[config.mk]
export PLATFORM = ihp-sg13g2
export DESIGN_NAME = irq_scheduler
export DESIGN_NICKNAME = d
export VERILOG_FILES = /design/src/rtl/irq_scheduler.sv
export SDC_FILE = /design/constraint.sdc
export NUM_CORES = 1
export LEC_CHECK = 0
export ABC_AREA = 1
export BUFFER_PORTS_ARGS = -buffer_cell sg13g2_buf_2
export CORE_AREA = 30 30 93 96
export CTS_CLUSTER_SIZE = 4
export DETAILED_ROUTE_END_ITERATION = 10
export DIE_AREA = 0 0 123 126
export PLACE_DENSITY = 0.73
export SETUP_SLACK_MARGIN = 0.4
export SLEW_MARGIN = 20
export SYNTH_ARGS = -nofsm -noshare
export SYNTH_HDL_FRONTEND = slang
export SYNTH_SLANG_ARGS = --single-unit
export TNS_END_PERCENT = 20
[constraint.sdc]
create_clock -name clk -period 1 [get_ports clk]
set_input_delay 0.2 -clock clk [delete_from_list [all_inputs] [get_ports clk]]
set_output_delay 0.2 -clock clk [all_outputs]
set_load 0.005 [all_outputs]
[src/rtl/irq_scheduler.sv]
// Prioritised, nesting interrupt scheduler: it synchronises and edge-captures the sources,
// masks them, and presents one held request to the pipeline until it is acked or withdrawn.
module irq_scheduler #(
    parameter int NIRQ     = 3,
    parameter int NBIT_IRQ = 2
) (
    input  logic                clk,
    input  logic                rst,
    input  logic                en,
    input  logic [NIRQ-1:0]     irq_src,
    input  logic                ie,
    input  logic                mask_we,
    input  logic [NIRQ-1:0]     mask_w,
    input  logic                irq_ack,
    input  logic                eret,
    output logic                irq_req,
    output logic [NBIT_IRQ-1:0] irq_inum,
    output logic [NIRQ-1:0]     pending,
    output logic [NIRQ-1:0]     in_service,
    output logic [NIRQ-1:0]     mask
);

    typedef enum logic [0:0] {
        IDLE = 1'b0,
        REQ  = 1'b1
    } state_t;

    function automatic logic [NIRQ-1:0] line_onehot(input logic [NBIT_IRQ-1:0] n);
        logic [NIRQ-1:0] v;
        for (int i = 0; i < NIRQ; i++) begin
            v[i] = (n == NBIT_IRQ'(i));
        end
        return v;
    endfunction

    state_t              state_r, state_nxt_s;
    logic [NIRQ-1:0]     s1_r, s2_r, h_r;
    logic [NIRQ-1:0]     pending_r, in_service_r, mask_r;
    logic                irq_req_r, req_nxt_s;
    logic [NBIT_IRQ-1:0] irq_inum_r, inum_nxt_s;

    logic [NIRQ-1:0]     edge_s, cand_s, elig_s;
    logic [NBIT_IRQ-1:0] top_idx_s, best_s;
    logic                top_valid_s, any_elig_s;
    logic [NIRQ-1:0]     req_line_s, top_line_s;
    logic                ack_s, eret_fire_s;
    logic [NIRQ-1:0]     pending_nxt_s, in_service_nxt_s, mask_nxt_s;

    assign edge_s     = s2_r & ~h_r;
    assign cand_s     = pending_r & ~mask_r;
    assign req_line_s = line_onehot(irq_inum_r);
    assign top_line_s = line_onehot(top_idx_s);

    // Find the current nesting level and the best line allowed to pre-empt it.
    always_comb begin
        top_valid_s = 1'b0;
        top_idx_s   = '0;
        best_s      = '0;
        elig_s      = '0;
        for (int i = 0; i < NIRQ; i++) begin
            top_valid_s = top_valid_s | in_service_r[i];
            top_idx_s   = in_service_r[i] ? NBIT_IRQ'(i) : top_idx_s;
        end
        for (int i = 0; i < NIRQ; i++) begin
            elig_s[i] = cand_s[i] & (~top_valid_s | (NBIT_IRQ'(i) > top_idx_s));
            best_s    = elig_s[i] ? NBIT_IRQ'(i) : best_s;
        end
    end

    assign any_elig_s  = ie & (|elig_s);
    assign ack_s       = (state_r == REQ) & en & irq_ack;
    assign eret_fire_s = en & eret & top_valid_s;

    // Request FSM: the number is latched on entry to REQ and held until ack or withdrawal.
    always_comb begin
        state_nxt_s = state_r;
        req_nxt_s   = irq_req_r;
        inum_nxt_s  = irq_inum_r;
        case (state_r)
            IDLE: begin
                if (any_elig_s) begin
                    state_nxt_s = REQ;
                    req_nxt_s   = 1'b1;
                    inum_nxt_s  = best_s;
                end else begin
                    req_nxt_s   = 1'b0;
                end
            end
            REQ: begin
                if (ack_s) begin
                    state_nxt_s = IDLE;
                    req_nxt_s   = 1'b0;
                end else if (!ie || (|(req_line_s & mask_r))) begin
                    state_nxt_s = IDLE;
                    req_nxt_s   = 1'b0;
                end else begin
                    req_nxt_s   = 1'b1;
                end
            end
            default: begin
                state_nxt_s = IDLE;
                req_nxt_s   = 1'b0;
            end
        endcase
    end

    // A fresh edge wins over the ack clear of the same bit, so that event is not lost.
    always_comb begin
        pending_nxt_s    = (pending_r & ~({NIRQ{ack_s}} & req_line_s)) | edge_s;
        in_service_nxt_s = (in_service_r & ~({NIRQ{eret_fire_s}} & top_line_s))
                         | ({NIRQ{ack_s}} & req_line_s);
        if (en && mask_we) begin
            mask_nxt_s = mask_w;
        end else begin
            mask_nxt_s = mask_r;
        end
    end

    // Source synchroniser and edge-history flops.
    always_ff @(posedge clk) begin
        if (rst) begin
            s1_r <= '0;
            s2_r <= '0;
            h_r  <= '0;
        end else begin
            s1_r <= irq_src;
            s2_r <= s1_r;
            h_r  <= s2_r;
        end
    end

    // Event, nesting, mask and request state registers.
    always_ff @(posedge clk) begin
        if (rst) begin
            state_r      <= IDLE;
            pending_r    <= '0;
            in_service_r <= '0;
            mask_r       <= '0;
            irq_req_r    <= 1'b0;
            irq_inum_r   <= '0;
        end else begin
            state_r      <= state_nxt_s;
            pending_r    <= pending_nxt_s;
            in_service_r <= in_service_nxt_s;
            mask_r       <= mask_nxt_s;
            irq_req_r    <= req_nxt_s;
            irq_inum_r   <= inum_nxt_s;
        end
    end

    assign irq_req    = irq_req_r;
    assign irq_inum   = irq_inum_r;
    assign pending    = pending_r;
    assign in_service = in_service_r;
    assign mask       = mask_r;

endmodule

== Yosys cells after proc, flatten, opt, wreduce, memory -nomap -nowiden ==
Index checks and enable logic that the tools add are counted.

* Flip-flop bits (word level): 21
* Bits of input ports: 13
* Word-level logic and storage cells: 57
* Output and inout port bits: 12

* Equality and inequality tests: 4
* Reduce and logical (&&, ||, !) cells: 8
* Bitwise logic cells: 27
* Mux-type cells: 8
* $lt $le $gt $ge: 2

{| class="wikitable"
|+ Operators by type and width
! operator !! count
|-
| AND 3 bit || 7
|-
| inverter 3 bit || 4
|-
| AND 1 bit || 8
|-
| bitwise OR 3 bit || 2
|-
| OR reduction 3 bit || 2
|-
| two-way mux 1 bit || 5
|-
| == test 2 x 1 -> 1 bit, second input constant || 2
|-
| == test 2 bit, second input constant || 2
|-
| logical NOT 2 bit || 2
|-
| two-way mux 2 bit || 2
|-
| bitwise OR 1 bit || 4
|-
| > comparator 1 x 2 -> 1 bit, first input constant || 1
|-
| > comparator 2 bit, first input constant || 1
|-
| inverter 1 bit || 2
|-
| case mux 1 bit (2 select lines) || 1
|-
| AND reduction 2 bit || 1
|-
| logical AND 1 bit || 1
|-
| logical NOT 1 bit || 1
|-
| logical OR 1 bit || 1
|}

== Longest topological paths before layout ==
Gate-level depths: netlist of the first run.

* Depth after elaboration: 9
* Gate-level depth with buffers: 9
* Depth with buffers taken out: 9

== Worst setup path before layout of the first run ==
Ideal clock, no wire load.

* Kind: reg-to-reg
* Start point: reg in_service_r[2] (netlist: in_service[2])
* End point: reg irq_inum_r[0] (netlist: irq_inum[0])
* Path buffers: 0
* Required time: 880 ps
* Clock period less this slack: 733 ps
* Arrival: 613 ps
* Library setup time: 120 ps
* Cell stages (with the launch flop): 10
* Setup slack: 267 ps
* Path through: dfrbpq_1 inv_4 nand2_2 nor2_2 nor2_2 nand2_2 nand2_2 nand2_2 nand2_2 nor2_1

* Longest elaborated chain between the ends: 7
* Elaborated cells between the ends (all ways): 15
* Classes of those cells: 2 x order compare; 3 x mux; 8 x bitwise; 2 x reduce/logical

{| class="wikitable"
|+ RTL lines
! element !! line !! text
|-
| from (decl) || 38 || <nowiki>logic [NIRQ-1:0] pending_r, in_service_r, mask_r;</nowiki>
|-
| from (signal assigned) || 144 || <nowiki>in_service_r <= in_service_nxt_s;</nowiki>
|-
| two-way mux 2 bit / bitwise OR 1 bit (equally long branches) || 62, 61 ||
|-
| > comparator 1 x 2 -> 1 bit, or another cell as far along || 65 || <nowiki>elig_s[i] = cand_s[i] & (~top_valid_s | (NBIT_IRQ'(i) > top_idx_s));</nowiki>
|-
| bitwise OR 1 bit || 65 ||
|-
| AND 1 bit || 65 ||
|-
| OR reduction 3 bit || 70 || <nowiki>assign any_elig_s = ie & (|elig_s);</nowiki>
|-
| AND 1 bit || 70 ||
|-
| AND reduction 2 bit (no line) || -- ||
|-
| to (signal assigned) || 147 || <nowiki>irq_inum_r <= inum_nxt_s;</nowiki>
|-
| to (decl) || 40 || <nowiki>logic [NBIT_IRQ-1:0] irq_inum_r, inum_nxt_s;</nowiki>
|}

Several ways; a longest one is shown, not always the timed one.
A chain may end at the register's enable or synchronous reset.

== Worst setup path after layout of the first run ==
* Start point: reg mask_r[2] (netlist: mask[2])
* End point: reg irq_inum_r[0] (netlist: irq_inum[0])

* Longest elaborated chain between the ends: 6
* Elaborated cells between the ends (all ways): 7
* Classes of those cells: 1 x mux; 4 x bitwise; 2 x reduce/logical

{| class="wikitable"
|+ RTL lines
! element !! line !! text
|-
| from (decl) || 38 ||
|-
| from (signal assigned) || 145 || <nowiki>mask_r <= mask_nxt_s;</nowiki>
|-
| inverter 3 bit (*) || 50 || <nowiki>assign cand_s = pending_r & ~mask_r;</nowiki>
|-
| AND 3 bit (*) || 50 ||
|-
| AND 1 bit (*) || 65 ||
|-
| OR reduction 3 bit || 70 ||
|-
| AND 1 bit || 70 ||
|-
| AND reduction 2 bit (no line) || -- ||
|}

Mark *: on every way between the ends. The rest lies on a longest branch, timed or not.

==> results of run 1 <==
## report_power, final
group,internal [W],switching [W]
Sequential,0.00117,0.0000152
Clock,0.000109,0.000183
Combinational,0.0000512,0.0000615
## cells in the mapped netlist (all sizes together)
master,count,area (um2)
a21oi,9,81.6
a22oi,4,43.4
and3,1,12.7
buf,2,21.8
dfrbpq,21,1030
inv,11,72.6
nand2,15,131
nand3,4,36.3
nor2,11,87.1
nor2b,10,90.7
nor3,1,16.3
o21ai,5,45.4
tiehi,1,7.26
## cells by family (layout without fill, tap and decap cells)
family,Yosys count,after routing,share of synthesized area
other cells,1,21,0.00433
buf+inv,13,50,0.0563
simple gates,42,42,0.223
compound gates,18,18,0.102
flops,21,21,0.614
## registers in the layout, summed over array words and instances (netlist names)
signal	flops
s1_r	3
pending	3
s2_r	3
mask	3
irq_inum	2
state_r	1
h_r	3
in_service	3
## stage by stage
stage,instance area [um2],utilization,hold slack (ns),total power [W]
global route,2160,0.538,0.110,0.00165
floorplan,1820,-,0.246,0.00126
finish,2160,0.538,0.133,0.00159
CTS,2130,0.530,0.130,0.00160
global placement,2030,0.507,0.249,0.00131
detailed placement,2030,0.507,0.251,0.00131
## routing by layer
layer	routed length [um]	GRT usage
Metal5	0	0
Metal4	83	0.00149
Metal3	1400	0.0484
Metal2	1780	0.0732
## final timing paths
| kind | startpoint | to | slack [ns] |
|---|---|---|---|
| min reg2reg | s1_r[0] | s2_r[0] | 0.27 |
| max reg2reg | mask[2] | irq_inum[0] | 0.21 |
| min | rst | h_r[2] | 0.13 |
| max | mask[2] | irq_inum[0] | 0.21 |
## worst max-delay path, cell delays in order (launching register included)
cell and delay, ns:
dfrbpq_1 0.23, nor3_2 0.14, nor2_2 0.06, nand2_2 0.04
nand2_2 0.08, nand2_2 0.04, nand2_2 0.04, nor2_2 0.04
## final cells by class
class,count,area (um2),share of cell area
Multi-Input combinational cell,60,562,0.261
Clock buffer,5,45.4,0.0210
Timing Repair Buffer,31,269,0.124
Clock inverter,3,16.3,0.00756
Inverter,11,72.6,0.0336
Sequential cell,21,1040,0.482
Tie cell,21,152,0.0706
## repair_timing
action,in CTS,in global routing
pin swaps,4,2
endpoints found under the hold margin,0,0
cloned,0,0
gates resized for setup,5,6
setup buffers,3,2
setup endpoints to repair,21,21
==> summary.txt, run 1 <==
Run status
  • Status: completed

Finish
  • Final-stage net count: 164
  • Most common cell after layout, fill and taps aside: buf_2
  • Cell Count, Final, Fillers Out: 152
  • Share of layout cells above drive strength 1: 0.349
  • Ant diodes: 0
  • Most used cells in the layout excluding fill and tap cells: buf_2 (29), tiehi (21), dfrbpq_1 (14)
  • Layout area overhead: 28.9%
  • Fill cells: 241

Die
  • Die height: 126 um
  • Die width: 123 um
  • Row count: 17
  • # IOs: 25
  • Starting Density: 0.418
  • CORE AREA: 4010 um2
  • Tap Cells: 0
  • Die ar.: 15500 um2

Timing
  • Final min period: 0.793 ns
  • Slew at the pin closest to its max-slew limit: 0.157 ns
  • Relative slew slack: 0.938
  • Fin crit share: 0.793
  • Max-slew violations: 0
  • RSZ-0062 raised after global routing: yes
  • Final setup fails: 0
  • Final worst slack: 0.207 ns
  • Fmax achieved: 1.26 GHz
  • TNS Setup: 0 ns
  • Final hold vios: 0
  • Clock Skews: 0.00413 ns
  • Max-fanout violation count: 0

Clocking
  • Num CTS Buffers: 5
  • Clk sinks: 21
  • CTS clk-pin slew, worst paths: 0.07 ns
  • Clock Latency Late Sink: 0.20 ns
  • CTS tree: built
  • H-tree levels: 2
  • Hold_buf cts: 0
  • Clock buffer depth: 2
  • Clock root cell: buf_2

Global route
  • Total GRT Usage: 0.0300
  • Pin count of the biggest net entering global routing: 9
  • Initial antenna violation count: 0
  • Vias in the first global route: 768
  • GR Overflow Total: 0
  • Global-route wire length before repair: 4.98 mm

Pwr
  • VDD IR max: 7.13 mV
  • PwrDens: 737 nW/um2
  • Static Leak: 123 nW

Placement
  • Routability cong.: 0.511
  • Hpwl dp: 2.60 mm
  • Port bufs: 24
  • Place WS: 0.196 ns
  • DP Cell Count: 139

Critical path
  • Worst endpoint required time: 1.09 ns
  • Arrival @ worst endpoint: 0.88 ns
  • Crit end category: flop
  • Critical setup path kind: reg -> reg
  • CP Max Fanout: 4
  • FF-to-FF path depth: 7
  • Startpoint Class: flop

Drt
  • Antenna Nets Post-Route: 0
  • Total Wirelength: 3.27 mm
  • DR iter-0 viols: 37
  • WL/cell: 21.5 um
  • Drt drc: 0
  • Post-DR vias/cell: 4.75
  • Drt pass-1 iters: 4
  • DR vias: 722

Yosys
  • Yosys reg bits: 21
  • Synth Warn #: 1
  • Synthesized instance count: 95
  • Synth cell types: 18
  • Sequential area share after synthesis: 0.614
  • Mapped cell area: 1670 um2
  • Synth Area per Inst: 17.6 um2

Worst hold path
  • Worst Hold Depth: 2
  • Hold Crit Class: in -> reg

Job
  • Max-cap violations: 0
(Power assumes the default switching activity.)
==> run 2: changes to the inputs <==
--- a/config.mk
+++ b/config.mk
@@ -5,7 +5,7 @@
 export SDC_FILE = /design/constraint.sdc
 export NUM_CORES = 1
 export LEC_CHECK = 0
-export ABC_AREA = 1
+export ABC_AREA = 0
 export BUFFER_PORTS_ARGS = -buffer_cell sg13g2_buf_2
 export CORE_AREA = 30 30 93 96
 export CTS_CLUSTER_SIZE = 4
==> constraint.sdc (replaced) <==
create_clock -name clk -period 0.8 [get_ports clk]
set_input_delay 0.16 -clock clk [delete_from_list [all_inputs] [get_ports clk]]
set_output_delay 0.16 -clock clk [all_outputs]
set_load 0.005 [all_outputs]
==> run 2 against run 1 <==
Combinational power up 44%. Utilization up 2.9 points. Fmax down 0.60%. Non-clock buffer count up 6. Synthesized cell count down 2.1%. Sequential power up 24%. Die area unchanged. Power up 26%. Critical path type unchanged. Largest cell class unchanged. Largest power group unchanged.
==> summary.txt, run 2 <==
Drt
  • Post-DR vias/cell: 5.40 (+14%)
  • Metal3 WL: 1.60 mm (+15%)
  • Drt pass-1 iters: 4 (unchanged)
  • Antenna Nets Post-Route: 0 (unchanged)
  • DR WL Metal4: 112 um (+35%)
  • DR iter-0 viols: 39 (+5.4%)
  • Metal2 wire length: 1.91 mm (+7.4%)
  • WL/cell: 23.3 um (+8.3%)
  • Total Wirelength: 3.63 mm (+11%)
  • DR vias: 843 (+17%)
  • Drt drc: 0 (unchanged)

Clocking
  • CTS tree: built
  • Num CTS Buffers: 5 (unchanged)
  • Clock buffer depth: 2 (unchanged)
  • CTS clk-pin slew, worst paths: 0.07 ns (about the same)
  • Clk sinks: 21 (unchanged)
  • H-tree levels: 2 (unchanged)
  • Clock root cell: buf_2
  • Clock Latency Late Sink: 0.20 ns (about the same)

Global route
  • Pin count of the biggest net entering global routing: 9 (unchanged)
  • GR Overflow Total: 0 (unchanged)
  • Total GRT Usage: 0.0326 (+0.00264)
  • Global-route wire length before repair: 5.41 mm (+8.7%)
  • Initial antenna violation count: 0 (unchanged)
  • Vias in the first global route: 820 (+6.8%)

Pwr
  • Overall power: 0.00201 W (+26%)
  • Static Leak: 116 nW (-4.9%)
  • VDD IR max: 7.53 mV (+5.6%)
  • PwrDens: 882 nW/um2 (+20%)

Die
  • Die height: 126 um (unchanged)
  • CORE AREA: 4010 um2 (unchanged)
  • Die ar.: 15500 um2 (unchanged)
  • Row count: 17 (unchanged)
  • Tap Cells: 0 (unchanged)
  • # IOs: 25 (unchanged)
  • Die width: 123 um (unchanged)
  • Starting Density: 0.419 (+0.000905)

Timing
  • Final min period: 0.798 ns (+0.00476 ns)
  • Slew at the pin closest to its max-slew limit: 0.138 ns (-0.0187 ns)
  • Max-slew violations: 0 (unchanged)
  • Clock Skews: 0.00480 ns (+0.000670 ns)
  • RSZ-0062 raised after global routing: yes
  • Final setup fails: 0 (unchanged)
  • Max-fanout violation count: 0 (unchanged)
  • Fin crit share: 0.997 (+0.204)
  • Fmax achieved: 1.25 GHz (-0.60%)
  • Final hold vios: 0 (unchanged)
  • Final worst slack: 0.00218 ns (-0.205 ns)
  • Relative slew slack: 0.945 (+0.00744)

Yosys
  • Sequential area share after synthesis: 0.613 (-0.00131)
  • Leading post-synthesis cells by cell area: dfrbpq_1 (61%), nor2b_1 (5.4%), a21oi_1 (4.3%)
  • Leading area contributor after synthesis: dfrbpq_1
  • Count leader, synth: dfrbpq_1
  • Synthesized instance count: 93 (-2.1%)
  • Synth Flop Type: dfrbpq_1
  • Synth Warn #: 1 (unchanged)
  • Yosys reg bits: 21 (unchanged)
  • Synth Area per Inst: 18.0 um2 (+2.4%)
  • Synth top area share: 0.613 (-0.00131)
  • Mapped cell area: 1680 um2 (+0.22%)
  • Synth cell types: 23 (+5)
  • Synth cell count leaders: dfrbpq_1 (21), nor2b_1 (10), nand2_1 (9)

Finish
  • Fill cells: 238 (-1.2%)
  • Most common cell after layout, fill and taps aside: buf_2
  • Most used cells in the layout excluding fill and tap cells: buf_2 (32), tiehi (21), dfrbpq_1 (15)
  • Layout area overhead: 35.5%
  • Share of layout cells above drive strength 1: 0.333 (-0.0154)
  • Final-stage net count: 168 (+2.4%)
  • Ant diodes: 0 (unchanged)

Critical path
  • Crit end category: flop
  • Arrival @ worst endpoint: 0.88 ns (about the same)
  • Reg2reg setup slack: 0.002 ns (-0.20 ns)
  • CP Max Fanout: 2 (-2)
  • Worst endpoint required time: 0.88 ns (-0.21 ns)
  • Startpoint Class: flop
  • Critical setup path kind: reg -> reg

Placement
  • Hpwl dp: 2.68 mm (+3.0%)
  • Routability cong.: 0.526 (+2.8%)
  • Port bufs: 24 (unchanged)
  • Place WS: -0.00652 ns (-0.202 ns)

Run status
  • Status: completed

Job
  • Max-cap violations: 0 (unchanged)

Worst hold path
  • Hold Crit Class: in -> reg
run 2: cell count changes in the layout (fill, tap and decap cells not counted), sizes merged, moves of 2 or more:
cell    change
nand3b      +2
nor2        -7
buf         +6
nand2b      +6
nand4       +2
or2         +2
o21ai       -2
inv         -5
nand2       -6
run 2: metal layers:
layer | global-route usage | vias to the layer above | share of wire
Metal2 | 0.0813 | 375 | 0.53
Metal4 | 0 | 0 | 0.031
Metal3 | 0.0527 | 34 | 0.44
Metal1 | - | 434 | -
Metal5 | 0 | - | 0
run 2: worst paths after layout:
check	from	end	cells after the start
worst min register to register	s1_r[1]	s2_r[1]	1
worst min-delay path	rst	irq_inum[0]	2
worst max-delay path	mask[0]	state_r	5
worst max register to register	mask[0]	state_r	5
run 2: what timing repair did:
item | in CTS | in global routing
setup buffers | 4 | 2
hold buffers | 0 | 0
pin swaps | 4 | 8
gates resized for setup | 7 | 10
setup endpoints to repair | 33 | 33
run 2: kinds of logic (layout without fill, tap and decap cells):
group	Yosys count	after routing	synth area share
muxes	1	1	0.0119
DFF	21	21	0.613
AOI/OAI and AO/OA	17	17	0.0994
buffers and inverters	8	51	0.0292
and+or+nand+nor	45	45	0.242
other	1	21	0.00432
run 2: layout make-up:
type	instances	area (um2)	share of cell area
multi-input combinational	63	631	0.278
clock buffer	5	45.4	0.0200
tie	21	152	0.0670
sequential	21	1040	0.457
clock inverter	3	16.3	0.00718
inverter	6	32.7	0.0144
timing repair buffer	37	356	0.156
run 2: stage by stage:
| stage | instances | utilization | instance area, um2 | TNS [ns] | hold WS, ns |
|---|---|---|---|---|---|
| 6_report | 156 | 0.567 | 2270 | 0 | 0.104 |
| 5_1_grt | 156 | 0.567 | 2270 | -0.131 | 0.0747 |
| 4_1_cts | 154 | 0.550 | 2210 | 0 | 0.0897 |
| 3_5_place_dp | 142 | 0.523 | 2100 | -0.00652 | 0.253 |
| 3_3_place_gp | 142 | 0.523 | 2100 | 0 | 0.251 |
| 2_1_floorplan | 113 | - | 1830 | 0 | 0.246 |
run 2: where the power goes:
group / internal, W / total (W) / switching [W]
Clock: 0.000136 / 0.000364 / 0.000228
Sequential: 0.00146 / 0.00148 / 0.0000182
Combinational: 0.0000852 / 0.000163 / 0.0000781
Total: 0.00168 / 0.00201 / 0.000324
run 2: critical path, stage by stage, from the launching register on:
cell,delay (ns)
dfrbpq_2,0.20
nand2b_1,0.09
o21ai_1,0.13
buf_1,0.11
a22oi_1,0.06
o21ai_1,0.08
==> run 3: changes to the inputs <==
--- a/config.mk
+++ b/config.mk
@@ -11,7 +11,7 @@
 export CTS_CLUSTER_SIZE = 4
 export DETAILED_ROUTE_END_ITERATION = 10
 export DIE_AREA = 0 0 123 126
-export PLACE_DENSITY = 0.73
+export PLACE_DENSITY = 0.67
 export SETUP_SLACK_MARGIN = 0.4
 export SLEW_MARGIN = 20
 export SYNTH_ARGS = -nofsm -noshare
==> run 3 against run 2 <==
The flow now finishes with violations (setup timing). Critical path depth shrank 1. Highest routed layer is now Metal5. Global-route usage shrank 0.20 points. Cell count grew 1.9%. Clock power shrank 2%.
==> summary.txt, run 3 (synthesis gave the netlist of run 2 again) <==
Timing
  • RSZ-0062 raised after global routing: yes
  • Final hold vios: 0 (unchanged)
  • Relative slew slack: 0.945 (about the same)
  • Final worst slack: -0.00648 ns (-0.00866 ns)
  • Final min period: 0.806 ns (+0.00866 ns)
  • Max-slew violations: 0 (unchanged)
  • Max-fanout violation count: 0 (unchanged)
  • Fin crit share: 1.01 (+0.0108)
  • Fin Hold WS: 0.109 ns (+0.00505 ns)
  • Final setup fails: 1 (+1)
  • TNS Setup: -0.00648 ns (-0.00648 ns)
  • Fmax achieved: 1.24 GHz (-1.1%)
  • Slew at the pin closest to its max-slew limit: 0.138 ns (+0.000323 ns)
  • Clock Skews: 0.00479 ns (-0.00000627 ns)

Pwr
  • PwrDens: 882 nW/um2 (about the same)
  • VDD IR max: 5.51 mV (-27%)
  • Overall power: 0.00199 W (-0.85%)
  • Static Leak: 117 nW (+0.77%)

Job
  • Max-cap violations: 0 (unchanged)

Finish
  • Final-stage net count: 171 (+1.8%)
  • Share of layout cells above drive strength 1: 0.296 (-0.0377)
  • Most common cell after layout, fill and taps aside: buf_2
  • Layout area overhead: 34.3%
  • Core Util, Final: 0.562 (-0.00498)
  • Ant diodes: 0 (unchanged)
  • Most used cells in the layout excluding fill and tap cells: buf_2 (33), tiehi (21), dfrbpq_1 (13)

Drt
  • Drt pass-1 iters: 4 (unchanged)
  • DR iter-0 viols: 17 (-56%)
  • Metal3 WL: 1.39 mm (-13%)
  • Post-DR vias/cell: 4.87 (-9.9%)
  • WL/cell: 21.5 um (-7.7%)
  • Drt drc: 0 (unchanged)
  • DR WL Metal4: 63 um (-44%)
  • Total Wirelength: 3.41 mm (-6.0%)
  • Metal2 wire length: 1.96 mm (+2.3%)
  • DR vias: 774 (-8.2%)
  • Antenna Nets Post-Route: 0 (unchanged)

Die
  • Starting Density: 0.419 (unchanged)
  • Die height: 126 um (unchanged)
  • # IOs: 25 (unchanged)
  • Die ar.: 15500 um2 (unchanged)
  • Tap Cells: 0 (unchanged)
  • Row count: 17 (unchanged)
  • Die width: 123 um (unchanged)
  • CORE AREA: 4010 um2 (unchanged)

Worst hold path
  • Hold Crit Class: in -> reg

Global route
  • Total GRT Usage: 0.0306 (-0.00200)
  • Global-route wire length before repair: 5.09 mm (-5.9%)
  • Vias in the first global route: 781 (-4.8%)
  • GR Overflow Total: 0 (unchanged)
  • Initial antenna violation count: 0 (unchanged)
  • Pin count of the biggest net entering global routing: 8 (-1)

Clocking
  • CTS clk-pin slew, worst paths: 0.06 ns (about the same)
  • Clock buffer depth: 2 (unchanged)
  • Clock Latency Late Sink: 0.19 ns (about the same)
  • Num CTS Buffers: 5 (unchanged)
  • Hold_buf cts: 0 (unchanged)
  • CTS tree: built
  • Clock root cell: buf_2
  • Clk sinks: 21 (unchanged)
  • H-tree levels: 2 (unchanged)

Critical path
  • CP Max Fanout: 2 (unchanged)
  • Critical setup path kind: reg -> reg
  • Arrival @ worst endpoint: 0.89 ns (about the same)
  • Crit end category: flop
  • Worst endpoint required time: 0.88 ns (about the same)
  • Startpoint Class: flop

Run status
  • Status: finished with violations
  • Failing checks: setup timing

Placement
  • Hpwl dp: 2.74 mm (+2.4%)
  • Routability cong.: 0.491 (-6.6%)
  • Place WS: 0.00821 ns (+0.0147 ns)
  • Port bufs: 24 (unchanged)
## run 3: worst paths after layout
check | to | start | slack, ns | cells after the start
worst min register to register | s2_r[1] | s1_r[1] | 0.27 | 1
worst max register to register | irq_inum[1] | mask[0] | -0.006 | 4
worst max-delay path | irq_inum[1] | mask[0] | -0.006 | 4
worst min-delay path | s1_r[2] | irq_src[2] | 0.11 | 2
## run 3: critical path, stage by stage, from the launching register on
cell and delay (ns):
dfrbpq_2 0.19, nand2b_1 0.09, o21ai_1 0.14, nand4_1 0.13
a21o_1 0.14
## run 3: metal layers
| layer | GRT usage | vias up | share of wire |
|---|---|---|---|
| Metal2 | 0.0834 | 315 | 0.57 |
| Metal5 | 0 | - | 0.00059 |
| Metal1 | - | 440 | - |
| Metal3 | 0.0441 | 17 | 0.41 |
| Metal4 | 0 | 2 | 0.018 |
## run 3: per-stage QoR
stage | cell area (um2) | instances
floorplan | 1830 | 113
global placement | 2110 | 146
detailed placement | 2110 | 146
CTS | 2190 | 155
global route | 2250 | 159
finish | 2250 | 159
## run 3: area by class of cell
cell class | instances | area, um2
Fill cell | 238 | 1760
Sequential cell | 21 | 1040
Multi-Input combinational cell | 63 | 606
Timing Repair Buffer | 40 | 357
Tie cell | 21 | 152
Clock buffer | 5 | 45.4
Inverter | 6 | 32.7
Clock inverter | 3 | 16.3
## run 3: power breakdown
part | total (W) | internal, W | switching [W]
Sequential | 0.00148 | 0.00146 | 0.0000173
Combinational | 0.000155 | 0.0000817 | 0.0000728
Clock | 0.000355 | 0.000136 | 0.000219
Total | 0.00199 | 0.00168 | 0.000309
## run 3: what timing repair did
action | in CTS | in global routing
setup buffers | 1 | 4
endpoints found under the setup margin | 33 | 33
pin swaps | 7 | 7
resized for setup | 2 | 11
